==> src/rtl/uart_pkg.sv <==
// Shared UART definitions used by the transmit engine and the receiver.
//   uart_tx_state_t           : transmit FSM state encoding
//   UART_DATA_BITS            : data bits per frame
//   UART_DEFAULT_CLKS_PER_BIT : default bit period (12 MHz / 115200)
package uart_pkg;

  localparam int unsigned UART_DATA_BITS            = 8;
  localparam int unsigned UART_DEFAULT_CLKS_PER_BIT = 104;

  typedef enum logic [2:0] {
    ST_IDLE,
    ST_FETCH_REQ,
    ST_FETCH_WAIT,
    ST_START,
    ST_DATA,
    ST_STOP
  } uart_tx_state_t;

endpackage

==> src/rtl/uart_bit_timer.sv <==
// Bit-period timer shared by the UART transmitter and receiver.
//   clk     : system clock
//   reset   : asynchronous active-high reset
//   restart : hold the timer at the start of a period
//   periods : number of bit periods per done pulse (1..3)
//   done    : single-cycle pulse on the last cycle of the final period
module uart_bit_timer #(
  parameter int unsigned CLKS_PER_BIT = 104
) (
  input  logic       clk,
  input  logic       reset,
  input  logic       restart,
  input  logic [1:0] periods,
  output logic       done
);

  localparam int unsigned   CW   = $clog2(CLKS_PER_BIT);
  localparam logic [CW-1:0] LAST = CW'(CLKS_PER_BIT - 1);

  logic [CW-1:0] cnt_q, cnt_d;
  logic [1:0]    rep_q, rep_d;
  logic          wrap;

  always_comb begin
    wrap  = (cnt_q == LAST);
    // A multi-period span is counted as whole bit periods, so the
    // cycle counter never needs to be wider than one bit period.
    done  = wrap && (rep_q == 2'(periods - 2'd1));
    cnt_d = cnt_q + 1'b1;
    rep_d = rep_q;
    if (restart || done) begin
      cnt_d = '0;
      rep_d = '0;
    end else if (wrap) begin
      cnt_d = '0;
      rep_d = rep_q + 2'd1;
    end
  end

  always_ff @(posedge clk or posedge reset) begin
    if (reset) begin
      cnt_q <= '0;
      rep_q <= '0;
    end else begin
      cnt_q <= cnt_d;
      rep_q <= rep_d;
    end
  end

endmodule

==> src/rtl/uart_tx_engine.sv <==
// UART transmit engine: pops bytes from the TX FIFO and sends them as
// 8N1 / 8N2 frames, LSB first.
//   clk              : system clock
//   reset            : asynchronous active-high reset
//   enable           : allows a new frame to start (sampled in IDLE only)
//   fifo_empty       : FIFO empty flag
//   fifo_data        : FIFO read data, valid the cycle after a rising request
//   fifo_read_active : FIFO read request (FIFO pops on its rising edge)
//   tx               : serial output, idle high
//   busy             : high whenever the engine is not IDLE
module uart_tx_engine
  import uart_pkg::*;
#(
  parameter int unsigned CLKS_PER_BIT = UART_DEFAULT_CLKS_PER_BIT,
  parameter int unsigned STOP_BITS    = 1
) (
  input  logic       clk,
  input  logic       reset,
  input  logic       enable,
  input  logic       fifo_empty,
  input  logic [7:0] fifo_data,
  output logic       fifo_read_active,
  output logic       tx,
  output logic       busy
);

  localparam logic [2:0] LAST_BIT = 3'(UART_DATA_BITS - 1);

  uart_tx_state_t            state_q, state_d;
  logic [UART_DATA_BITS-1:0] shift_q, shift_d;
  logic [2:0]                bit_idx_q, bit_idx_d;
  logic                      tx_q, tx_d;
  logic                      fra_q, fra_d;
  logic                      busy_q, busy_d;

  logic       timer_restart;
  logic [1:0] timer_periods;
  logic       bit_done;

  uart_bit_timer #(
    .CLKS_PER_BIT(CLKS_PER_BIT)
  ) u_bit_timer (
    .clk    (clk),
    .reset  (reset),
    .restart(timer_restart),
    .periods(timer_periods),
    .done   (bit_done)
  );

  always_comb begin
    state_d       = state_q;
    shift_d       = shift_q;
    bit_idx_d     = bit_idx_q;
    tx_d          = tx_q;
    fra_d         = fra_q;
    timer_restart = 1'b0;
    timer_periods = 2'd1;

    case (state_q)
      ST_IDLE: begin
        timer_restart = 1'b1;
        tx_d          = 1'b1;
        if (enable && !fifo_empty) begin
          state_d = ST_FETCH_REQ;
          fra_d   = 1'b1;
        end
      end
      ST_FETCH_REQ: begin
        timer_restart = 1'b1;
        state_d       = ST_FETCH_WAIT;
      end
      ST_FETCH_WAIT: begin
        // Timer is restarted here so the start bit gets a full period.
        timer_restart = 1'b1;
        shift_d       = fifo_data;
        fra_d         = 1'b0;
        tx_d          = 1'b0;
        state_d       = ST_START;
      end
      ST_START: begin
        if (bit_done) begin
          tx_d      = shift_q[0];
          shift_d   = shift_q >> 1;
          bit_idx_d = '0;
          state_d   = ST_DATA;
        end
      end
      ST_DATA: begin
        if (bit_done) begin
          if (bit_idx_q == LAST_BIT) begin
            tx_d      = 1'b1;
            bit_idx_d = '0;
            state_d   = ST_STOP;
          end else begin
            tx_d      = shift_q[0];
            shift_d   = shift_q >> 1;
            bit_idx_d = bit_idx_q + 3'd1;
          end
        end
      end
      ST_STOP: begin
        timer_periods = 2'(STOP_BITS);
        if (bit_done) begin
          state_d = ST_IDLE;
        end
      end
      default: begin
        state_d = ST_IDLE;
      end
    endcase

    busy_d = (state_d != ST_IDLE);
  end

  always_ff @(posedge clk or posedge reset) begin
    if (reset) begin
      state_q   <= ST_IDLE;
      shift_q   <= '0;
      bit_idx_q <= '0;
      tx_q      <= 1'b1;
      fra_q     <= 1'b0;
      busy_q    <= 1'b0;
    end else begin
      state_q   <= state_d;
      shift_q   <= shift_d;
      bit_idx_q <= bit_idx_d;
      tx_q      <= tx_d;
      fra_q     <= fra_d;
      busy_q    <= busy_d;
    end
  end

  assign tx               = tx_q;
  assign fifo_read_active = fra_q;
  assign busy             = busy_q;

endmodule

==> config.mk <==
export PLATFORM = asap7
export DESIGN_NAME = uart_tx_engine
export DESIGN_NICKNAME = d
export VERILOG_FILES = /design/src/rtl/uart_pkg.sv /design/src/rtl/uart_bit_timer.sv /design/src/rtl/uart_tx_engine.sv
export SDC_FILE = /design/constraint.sdc
export NUM_CORES = 1
export LEC_CHECK = 0
export BUFFER_PORTS_ARGS = -buffer_cell BUFx4_ASAP7_75t_R
export CAP_MARGIN = 30
export CORE_MARGIN = 0.75
export CORE_UTILIZATION = 60
export CORNER = TC
export CTS_BUF_LIST = BUFx8_ASAP7_75t_R
export CTS_CLUSTER_DIAMETER = 50
export CTS_CLUSTER_SIZE = 30
export DETAILED_ROUTE_END_ITERATION = 12
export PLACE_DENSITY = 0.82
export SLEW_MARGIN = 20
export SYNTH_ARGS = -nofsm -noshare
export SYNTH_HDL_FRONTEND = slang
export SYNTH_SLANG_ARGS = --single-unit
==> constraint.sdc <==
# times in ps, capacitances in fF
create_clock -name clk -period 360 [get_ports clk]
set_input_delay 54 -clock clk [delete_from_list [all_inputs] [get_ports clk]]
set_output_delay 54 -clock clk [all_outputs]
set_load 10 [all_outputs]
* Word-level counts from Yosys, hierarchy flattened
Cells that the tools add are included.
** Storage, ports and cells
- Register bits :: 26
- Input bits :: 12
- Output and inout bits :: 3
- Word-level logic and storage cells :: 64
** Operators by class
- $add $sub $neg :: 3
- Eq/ne operators :: 11
- Muxes and demuxes :: 25
- Reduce and logical (&&, ||, !) cells :: 17
** Operators with widths (number)
- $mux W3 :: 8
- $mux W8 :: 3
- $pmux W8 S3 :: 1
- $pmux W3 S6 :: 1
- $mux W7 :: 2
- $eq A3 B3 Y1 const B :: 3
- $ne A2 B2 Y1 const B :: 4
- $add A7 B1 Y7 const B :: 1
- $eq A7 B7 Y1 const B :: 1
- $eq A3 B2 Y1 const B :: 2
- $pmux W3 S2 :: 1
- $reduce_and A3 Y1 :: 2
- $reduce_bool A2 Y1 :: 3
- $reduce_bool A3 Y1 :: 2
- $mux W1 :: 5
- $mux W2 :: 2
- $pmux W1 S4 :: 1
- $reduce_and A4 Y1 :: 1
- $reduce_bool A4 Y1 :: 1
- $add A3 B1 Y3 const B :: 1
- $eq A3 B1 Y1 const B :: 1
- $logic_not A3 Y1 :: 1
- $reduce_or A3 Y1 :: 1
- $add A2 B1 Y2 const B :: 1
- other kinds (6) :: 7

* Depth between registers and ports, before layout
Gate-level depths: netlist (run 1).
- Depth in word-level cells :: 5
- Gate-level depth with buffers :: 7
- Depth with buffers taken out :: 5

* Modules after synthesis
From an unflattened synthesis (run 1), not the netlist that was laid out.
** Unflattened totals
- Cell total of the unflattened synthesis :: 160
- Area total of the unflattened synthesis :: 22.628 µm²
** Modules (own cells, without submodules)
- uart_tx_engine :: times used 1, cells an instance 104, area each 14.755 µm², seq. area each 6.444 µm²
- uart_bit_timer :: times used 1, cells an instance 56, area each 7.873 µm², seq. area each 3.412 µm²

* Worst setup path after synthesis (run 1)
Ideal clock, no wire load.
- Path kind :: flip-flop to flip-flop
- From :: reg u_bit_timer.cnt_q[0]
- To :: reg shift_q[7]
- Library setup time :: 22.0 ps
- Data arrival time :: 236.0 ps
- Data required time :: 338.0 ps
- Setup slack :: 101.9 ps
- Cell stages (with the launch flop) :: 6
- Path buffers :: 0
- Period minus slack after synthesis :: 258.1 ps
- Path through :: DFFASRHQNx1 -> NOR3x2 -> AND5x2 -> AO21x2 -> NAND2x2 -> AO32x1
** On the way
- Cells in the longest elaborated chain, start to end :: 4
- Elaborated cells on any way between the ends :: 5
- Those cells by class :: 3 x eq/ne; 2 x reduce/logical
** RTL lines
- from (decl) :: RTL line uart_bit_timer.sv:20 : logic [CW-1:0] cnt_q, cnt_d;
- from (signal assigned) :: RTL line uart_bit_timer.sv:45 : cnt_q <= cnt_d;
- $eq A7 B7 Y1 (*) :: RTL line uart_bit_timer.sv:25 : wrap = (cnt_q == LAST);
- $logic_and A1 B1 Y1 (*) :: RTL line uart_bit_timer.sv:28 : done = wrap && (rep_q == 2'(periods - 2'd1));
- $ne A2 B2 Y1 (no source line)
- $reduce_and A4 Y1 (no source line) (*)
- to (signal assigned) :: RTL line uart_tx_engine.sv:125 : shift_q <= shift_d;
- to (decl) :: RTL line uart_tx_engine.sv:30 : logic [UART_DATA_BITS-1:0] shift_q, shift_d;
Every way passes the cells marked *; elsewhere a longest branch is shown, timed or not.
A chain may end at the register's enable or synchronous reset.

* Worst setup path after layout (run 1)
- From :: reg state_q[2]
- To :: reg shift_q[7]
** On the way
- Cells in the longest elaborated chain, start to end :: 3
- Elaborated cells on any way between the ends :: 9
- Those cells by class :: 6 x eq/ne; 1 x mux; 2 x reduce/logical
** RTL lines
- from (decl) :: RTL line uart_tx_engine.sv:29 : uart_tx_state_t state_q, state_d;
- from (signal assigned) :: RTL line uart_tx_engine.sv:124 : state_q <= state_d;
- $eq A3 B3 Y1 / $eq A3 B2 Y1 (equally long branches) :: RTL line uart_tx_engine.sv:59 : case (state_q)
- $ne A2 B2 Y1 (no source line) / $reduce_bool A3 Y1 (equally long branches)
- $reduce_and A4 Y1 (no source line)
Parallel ways exist; a longest one is shown, timed or not.

==> results of run 1 <==
==> critical path: stages (launching register included) <==
cell and delay (ps):
DFFASRHQNx1 98, AO21x1 53, NAND2x1 19, AO21x2 41
NAND2x2 25, AO32x1 32
==> state kept, by name, indices dropped and copies added, names as in the netlist <==
signal             flops
bit_idx_q              3
fifo_read_active       1
busy                   1
state_q                3
shift_q                8
tx                     1
u_bit_timer.rep_q      2
u_bit_timer.cnt_q      7
==> cells in the mapped netlist, types with 2 or more instances <==
cell / instances / share of area, %
OR5x1: 2 / 1.1
OR3x1: 7 / 2.8
NAND2x1: 6 / 2.4
BUFx6f: 2 / 1.3
BUFx2: 3 / 1.0
AOI22x1: 2 / 1.3
OR4x1: 2 / 0.94
XNOR2x2: 2 / 1.5
AND2x2: 10 / 4.0
INVx1: 24 / 4.8
OAI21x1: 5 / 2.7
AND3x1: 17 / 6.8
NAND2x2: 2 / 1.3
DFFASRHQNx1: 26 / 45
AO21x1: 21 / 8.5
OA21x2: 12 / 5.6
==> per-stage QoR <==
stage	hold WS [ps]	power [W]	utilization (%)	worst slack, ps
2_1_floorplan	61.6	0.000292	-	102
3_3_place_gp	64.3	0.000310	71.0	82.4
3_5_place_dp	66.7	0.000313	71.0	76.4
4_1_cts	37.1	0.000369	72.7	75.3
5_1_grt	36.2	0.000382	72.7	60.4
6_report	37.3	0.000369	72.7	72.7
==> per-layer routing <==
| metal | up-vias | track usage, % |
|---|---|---|
| M7 | - | 0 |
| M1 | 586 | - |
| M2 | 826 | 19.0 |
| M3 | 80 | 17.4 |
| M5 | 0 | 1.93 |
| M6 | 0 | 0 |
| M4 | 14 | 1.75 |
==> power breakdown <==
| group | switching, W | internal, W | total [W] |
|---|---|---|---|
| clock | 0.0000267 | 0.0000297 | 0.0000564 |
| sequential | 0.0000252 | 0.000119 | 0.000144 |
| combinational | 0.0000738 | 0.0000941 | 0.000168 |
==> worst paths after layout <==
path	from	depth (start not counted)	to	slack (ps)
worst min-delay path	fifo_data[7]	2	shift_q[7]	37
worst min register to register	bit_idx_q[2]	1	bit_idx_q[2]	66
worst max-delay path	state_q[2]	5	shift_q[7]	73
worst max register to register	state_q[2]	5	shift_q[7]	73
min in group asynchronous	reset	2	u_bit_timer.cnt_q[2]	43
max in group asynchronous	reset	3	shift_q[7]	237
==> kinds of logic (layout without fill, tap and decap cells) <==
group           after synthesis  count (layout)  synth area share (%)
xor+xnor                      3               3                  2.21
other cells                   1              26                 0.201
compound gates               45              45                  20.9
simple gates                 52              52                  24.1
flops                        26              26                  45.3
buf+inv                      29              45                  7.18
==> cell type report <==
cell class / instances / area (um^2) / area share (%)
Clock buffer: 3 / 0.525 / 2.03
Tap cell: 44 / 1.28 / 4.95
Tie cell: 26 / 1.14 / 4.39
Timing Repair Buffer: 17 / 1.69 / 6.53
Clock inverter: 1 / 0.0729 / 0.282
Sequential cell: 26 / 9.86 / 38.1
Inverter: 24 / 1.05 / 4.05
Multi-Input combinational cell: 100 / 10.3 / 39.7
==> results.yml, run 1 <==
outcome:
  status: "finished, final reports clean"
route:
  drc: 0
  routed-wl-m3_um: 194
  highest_layer: "M5"
  drt_iter0_markers: 90
  viasPerCell: 6.25
  wl_per_cell_um: 1.48
  wl_m2_um: 128
  wirelength_um: 357
  vias: 1506
  route.m4.wl_um: 26
  dr.pass1.iters: 4
  ant_nets: 0
final_layout:
  nets: 210
  final_area_um2: 25.9
  fin_cells: 241
  antenna_cells: 0
  final_layout_size_suffix_gt1_share_pct: 26.9
  area_delta_synth_final_pct: 19.1
  final_cell_mix: "26 x DFFASRHQNx1, 26 x TIEHIx1, 24 x INVx1"
  fillCellCount: 164
sta:
  finalCritPeriodShare_pct: 79.8
  layout_min_cycle_time_ps: 287
  setup_violations: 0
  slew_viol_final: 0
  rsz0062_at_grt: "no"
  skew_ps: 2.54
  tightest_slew_ps: 134
  relSlewSlack_pct: 58.2
  fmax_mhz: 3480
  hold_viol: 0
  final.setup.tns_ps: 0
floorplanning:
  rows: 22
  io_pins: 15
  fp.dieW_um: 7.52
  die_area_um2: 56.5
  core_area_um2: 35.6
  start_util_pct: 61.1
  die_h_um: 7.52
clock_network:
  htree_levels: 1
  hold_buffers: 0
  cts_sinks: 26
  clockRootBuffer: "BUFx8"
  clk_pin_slew_ps: 18
  cts_tree: "done"
  clock_latency_ps: 46
  cts_buffer_depth: 2
  postCtsResizedCells: 0
  postCtsSetupBuffers: 0
  cts_buffers: 3
synthesis:
  ys_seq_elements: 26
  syn_area_um2: 21.7
  synthesis.instances: 156
  ys.flop_type: "DFFASRHQNx1"
  synth-async-reset-ratio_pct: 100
  yosysSeqAreaShare_pct: 45.3
  yosys_warnings: 1
  post_synth_num_cell_types: 29
  avgSynthCellArea_um2: 0.139
placed_design:
  hpwl_um: 284
  gp_congestion: 0.508
  dp_cells: 237
  place_area_um2: 25.3
  io_buffers: 14
worst_setup_path:
  cp.arrival_ps: 316
  crit_required_ps: 389
  crit_fanout: 12
  end_kind: "flip-flop"
  cp-start-kind: "flip-flop"
  crit_type: "flip-flop to flip-flop"
global_route:
  grt_start_max_net_pins: 17
  grt_pass1_vias: 1437
  grt_usage_pct: 8.28
  grt_pass1_wl_um: 621
  grt-ovfl-total: 0
pwr:
  total_leakage_power_nw: 19.0
  ir_drop_mv: 6.38
  p_per_area_mw_per_mm2: 14200
min_path:
  hold_class: "input port to flip-flop"
job:
  maxCapViolCount: 0
Note: power is estimated with default switching activity, not from simulation.
==> run 2, diff against run 1 <==
==> constraint.sdc (replaced) <==
# times in ps, capacitances in fF
create_clock -name clk -period 270 [get_ports clk]
set_input_delay 40.5 -clock clk [delete_from_list [all_inputs] [get_ports clk]]
set_output_delay 40.5 -clock clk [all_outputs]
set_load 10 [all_outputs]
==> run 2 against run 1 <==
Final area up 3.8%. Cell count up 4.1%. Critical path type unchanged. Total power up 38%. Critical path depth unchanged. Highest routed layer unchanged. Non-clock buffer count up 10.
==> results.yml, run 2 (synthesis results as in run 1) <==
clock_network:
  clock_latency_ps: 46
  postCtsResizedCells: 0
  cts_sinks: 26
  cts_buffers: 3
  clockRootBuffer: "BUFx8"
  postCtsSetupBuffers: 0
  clk_pin_slew_ps: 18
  cts_buffer_depth: 2
  htree_levels: 1
  hold_buffers: 0
  cts_tree: "done"
outcome:
  status: "finished, final reports clean"
final_layout:
  nets: 220
  final_cell_mix: "26 x DFFASRHQNx1, 26 x TIEHIx1, 24 x INVx1"
  reg.largest.list: "shift_q x8, u_bit_timer.cnt_q x7"
  fin_cells: 251
  regMostFlops: "shift_q"
  largest_reg_flops: 8
  fillCellCount: 177
  area_delta_synth_final_pct: 23.6
  final_layout_size_suffix_gt1_share_pct: 30.4
  antenna_cells: 0
route:
  wirelength_um: 369
  dr.pass1.iters: 2
  vias: 1558
  drt_iter0_markers: 31
  viasPerCell: 6.21
  drc: 0
  wl_per_cell_um: 1.47
  ant_nets: 0
floorplanning:
  core_area_um2: 35.6
  io_pins: 15
  die_h_um: 7.52
  die_area_um2: 56.5
  rows: 22
  start_util_pct: 61.1
  fp.dieW_um: 7.52
worst_setup_path:
  cp.arrival_ps: 289
  max_stage_delay_ps: 76
  cp-start-kind: "flip-flop"
  rrSetupSlack_ps: 10
  end_kind: "flip-flop"
  worst_path_max_delay_cell: "DFFASRHQNx1"
  cp_cell_sequence: "NOR3x2, AND5x2, AO21x2, NAND2x2, AO32x1"
  crit_fanout: 8
  crit_type: "flip-flop to flip-flop"
  crit_required_ps: 300
sta:
  rsz0062_at_grt: "no"
  final.setup.tns_ps: 0
  skew_ps: 2.30
  hold_viol: 0
  finalCritPeriodShare_pct: 96.2
  setup_violations: 0
  relSlewSlack_pct: 60.6
  fmax_mhz: 3850
  slew_viol_final: 0
  tightest_slew_ps: 126
  layout_min_cycle_time_ps: 260
global_route:
  grt_start_max_net_pins: 17
  grt_pass1_vias: 1498
  grt-ovfl-total: 0
  grt_pass1_wl_um: 629
  grt_usage_pct: 8.47
pwr:
  finalPower_w: 0.000509
  ir_drop_mv: 6.95
  total_leakage_power_nw: 21.0
  p_per_area_mw_per_mm2: 18900
min_path:
  hold_class: "input port to flip-flop"
placed_design:
  gp_congestion: 0.508
  hpwl_um: 290
  dp_cells: 247
  io_buffers: 14
job:
  maxCapViolCount: 0
## run 2: through the flow
| stage | hold WS (ps) | setup WS (ps) | utilization, % | area (um^2) |
|---|---|---|---|---|
| 2_1_floorplan | 50.6 | 11.9 | - | 22.8 |
| 3_3_place_gp | 64.6 | 15.3 | 73.5 | 26.2 |
| 3_5_place_dp | 64.7 | 10.1 | 73.5 | 26.2 |
| 4_1_cts | 24.7 | 11.1 | 75.5 | 26.9 |
| 5_1_grt | 23.3 | 2.03 | 75.5 | 26.9 |
| 6_report | 24.6 | 10.4 | 75.5 | 26.9 |
## run 2: final cells by class
| cell class | count | area [um^2] | area share [%] |
|---|---|---|---|
| clock buffers | 4 | 0.700 | 2.60 |
| inverters | 24 | 1.05 | 3.91 |
| multi-input cells | 100 | 10.3 | 38.3 |
| flip-flops and latches | 26 | 9.86 | 36.7 |
| well taps | 44 | 1.28 | 4.77 |
| tie cells | 26 | 1.14 | 4.23 |
| repair buffers | 27 | 2.57 | 9.55 |
## run 2: layer usage
metal / vias up / GRT usage [%] / routed length (um)
M1: 606 / - / -
M2: 852 / 18.7 / 129
M3: 86 / 18.7 / 202
M4: 14 / 1.53 / 30
M5: 0 / 1.93 / 7
M6: 0 / 0 / 0
M7: - / 0 / 0
## run 2: worst paths after layout
path	cells past startpoint	endpoint	start
hold / removal	2	shift_q[7]	fifo_data[7]
setup reg to reg	5	shift_q[7]	u_bit_timer.cnt_q[2]
max in group asynchronous	3	u_bit_timer.rep_q[1]	reset
min in group asynchronous	2	shift_q[1]	reset
hold reg to reg	1	bit_idx_q[2]	bit_idx_q[2]
setup / recovery	5	shift_q[7]	u_bit_timer.cnt_q[2]
## run 2: critical path: cells and delay by family, from the launching register on
family | cells | cell delay [ps]
compound gates | 2 | 71
flops | 1 | 76
simple gates | 3 | 94
## run 2: power breakdown
group,total (W),switching [W],internal [W]
clock,0.0000845,0.0000341,0.0000503
sequential,0.000189,0.0000301,0.000159
combinational,0.000236,0.000103,0.000132
total,0.000509,0.000167,0.000342
==> run 3, diff against run 2 <==
--- a/config.mk
+++ b/config.mk
@@ -10,11 +10,12 @@
 export CORE_MARGIN = 0.75
 export CORE_UTILIZATION = 60
 export CORNER = TC
-export CTS_BUF_LIST = BUFx8_ASAP7_75t_R
+export CTS_BUF_LIST = BUFx2_ASAP7_75t_R BUFx4_ASAP7_75t_R BUFx8_ASAP7_75t_R
 export CTS_CLUSTER_DIAMETER = 50
 export CTS_CLUSTER_SIZE = 30
 export DETAILED_ROUTE_END_ITERATION = 12
 export PLACE_DENSITY = 0.82
+export SKIP_LAST_GASP = 1
 export SLEW_MARGIN = 20
 export SYNTH_ARGS = -nofsm -noshare
 export SYNTH_HDL_FRONTEND = slang
==> run 3 against run 2 <==
First-iteration DRC count is 23% lower. Sequential power hardly changed. Via count is 0.71% higher. Critical path type unchanged. Wire length is 0.54% higher. Combinational power is 2% higher. Die area stayed put. Cell count is 0.80% higher. Total power is 4.9% lower. Sequential share of layout area is 0.18 points higher. Core utilization is 0.37 points lower. Critical path depth is 1 higher.
==> results.yml, run 3 (synthesis results as in run 1) <==
outcome:
  status: "finished, final reports clean"
worst_setup_path:
  worst_path_max_delay_cell: "DFFASRHQNx1"
  max_stage_delay_ps: 77
  cp.arrival_ps: 297
  crit_fanout: 8
  cp-start-kind: "flip-flop"
  cp_cell_sequence: "BUFx3, AO21x1, NAND2x1, AO21x2, NAND2x2, AO32x1"
  crit_type: "flip-flop to flip-flop"
  crit_required_ps: 304
  end_kind: "flip-flop"
placed_design:
  dp_cells: 247
  gp_congestion: 0.508
  io_buffers: 14
  place_area_um2: 26.2
  hpwl_um: 290
clock_network:
  cts_sinks: 26
  htree_levels: 1
  hold_buffers: 0
  clock_latency_ps: 50
  cts_tree: "done"
  clockRootBuffer: "BUFx2"
  clk_pin_slew_ps: 42
  cts_buffers: 3
  cts_buffer_depth: 2
floorplanning:
  die_area_um2: 56.5
  core_area_um2: 35.6
  rows: 22
  start_util_pct: 61.1
  fp.dieW_um: 7.52
  die_h_um: 7.52
  io_pins: 15
route:
  wirelength_um: 371
  viasPerCell: 6.20
  dr.pass1.iters: 2
  vias: 1569
  route.m4.wl_um: 29
  wl_m2_um: 130
  ant_nets: 0
  drc: 0
  routed-wl-m3_um: 202
  drt_iter0_markers: 24
  wl_per_cell_um: 1.47
pwr:
  ir_drop_mv: 6.86
  swShare_pct: 34.5
  power.switching_w: 0.000167
  clockPowerShare_pct: 11.7
  p_per_area_mw_per_mm2: 18100
  total_leakage_power_nw: 20.7
  seqPwrFrac_pct: 38.7
  combPwrFrac_pct: 49.6
  internal_power_w: 0.000317
job:
  maxCapViolCount: 0
global_route:
  grt_pass1_wl_um: 622
  grt-ovfl-total: 0
  grt_usage_pct: 8.46
  grt_start_max_net_pins: 17
  grt_pass1_vias: 1493
min_path:
  hold_class: "input port to flip-flop"
sta:
  tightest_slew_ps: 126
  setup_violations: 0
  finalCritPeriodShare_pct: 97.5
  holdWs_ps: 13.2
  relSlewSlack_pct: 60.7
  slew_viol_final: 0
  hold_viol: 0
  layout_min_cycle_time_ps: 263
  fmax_mhz: 3800
  skew_ps: 4.47
final_layout:
  reg.largest.list: "shift_q x8, u_bit_timer.cnt_q x7"
  final_area_um2: 26.7
  final_cell_mix: "26 x DFFASRHQNx1, 26 x TIEHIx1, 24 x INVx1"
  final_layout_size_suffix_gt1_share_pct: 31.1
  nets: 222
  antenna_cells: 0
  regMostFlops: "shift_q"
  fin_cells: 253
  area_delta_synth_final_pct: 23.0
  largest_reg_flops: 8
run 3: cell types whose count changed in the layout (fill, tap and decap cells not counted), sizes merged:
cell	previous run	this run
BUF	31	33
run 3: timing repair:
| item | in CTS | in global routing |
|---|---|---|
| resized for setup | 0 | 0 |
| setup buffers | 0 | 2 |
| endpoints found under the setup margin | 0 | 2 |
run 3: layout make-up:
cell class / instances / area, um^2
multi-input combinational: 100 / 10.3
sequential: 26 / 9.86
fill: 181 / 8.86
timing repair buffer: 29 / 2.74
tap: 44 / 1.28
tie: 26 / 1.14
inverter: 24 / 1.05
clock buffer: 4 / 0.394
run 3: worst max-delay path: cells and delay by family, from the launching register on:
| family | cells | cell delay, ps |
|---|---|---|
| compound gates | 3 | 99 |
| simple gates | 2 | 39 |
| buf+inv | 1 | 30 |
| flops | 1 | 77 |
run 3: path summary, 6_finish.rpt:
path                         startpoint            to  slack, ps  cells past startpoint
max                          state_q[1]    shift_q[7]          7                      6
min                        fifo_data[7]    shift_q[7]         13                      2
max reg2reg                  state_q[1]    shift_q[7]          7                      6
min reg2reg                bit_idx_q[2]  bit_idx_q[2]         63                      1
max in group asynchronous         reset  bit_idx_q[2]        170                      3
min in group asynchronous         reset    shift_q[1]         19                      2
run 3: routing by layer:
| layer | vias to the layer above | part of all wire (%) | track usage (%) |
|---|---|---|---|
| M6 | 0 | 0 | 0 |
| M2 | 859 | 35 | 18.5 |
| M5 | 0 | 2.2 | 2.47 |
| M4 | 16 | 7.8 | 1.39 |
| M1 | 610 | - | - |
| M7 | - | 0 | 0 |
| M3 | 84 | 54 | 18.6 |
run 3: per-stage QoR:
stage | setup WS (ps) | power [W] | setup TNS (ps) | utilization (%)
CTS | 7.94 | 0.000480 | 0 | 74.6
global route | -0.490 | 0.000501 | -0.490 | 75.1
detailed placement | 10.1 | 0.000426 | 0 | 73.5
floorplan | 11.9 | 0.000389 | 0 | -
global placement | 15.3 | 0.000422 | 0 | 73.5
finish | 6.67 | 0.000484 | 0 | 75.1
run 3: power groups by stage:
stage	combinational [W]	clock [W]	sequential (W)
after floorplan	0.000199	0	0.000191
after global placement	0.000232	0	0.000190
after detailed placement	0.000234	0	0.000192
after CTS	0.000235	0.0000574	0.000188
after global routing	0.000250	0.0000610	0.000190
final	0.000240	0.0000567	0.000187
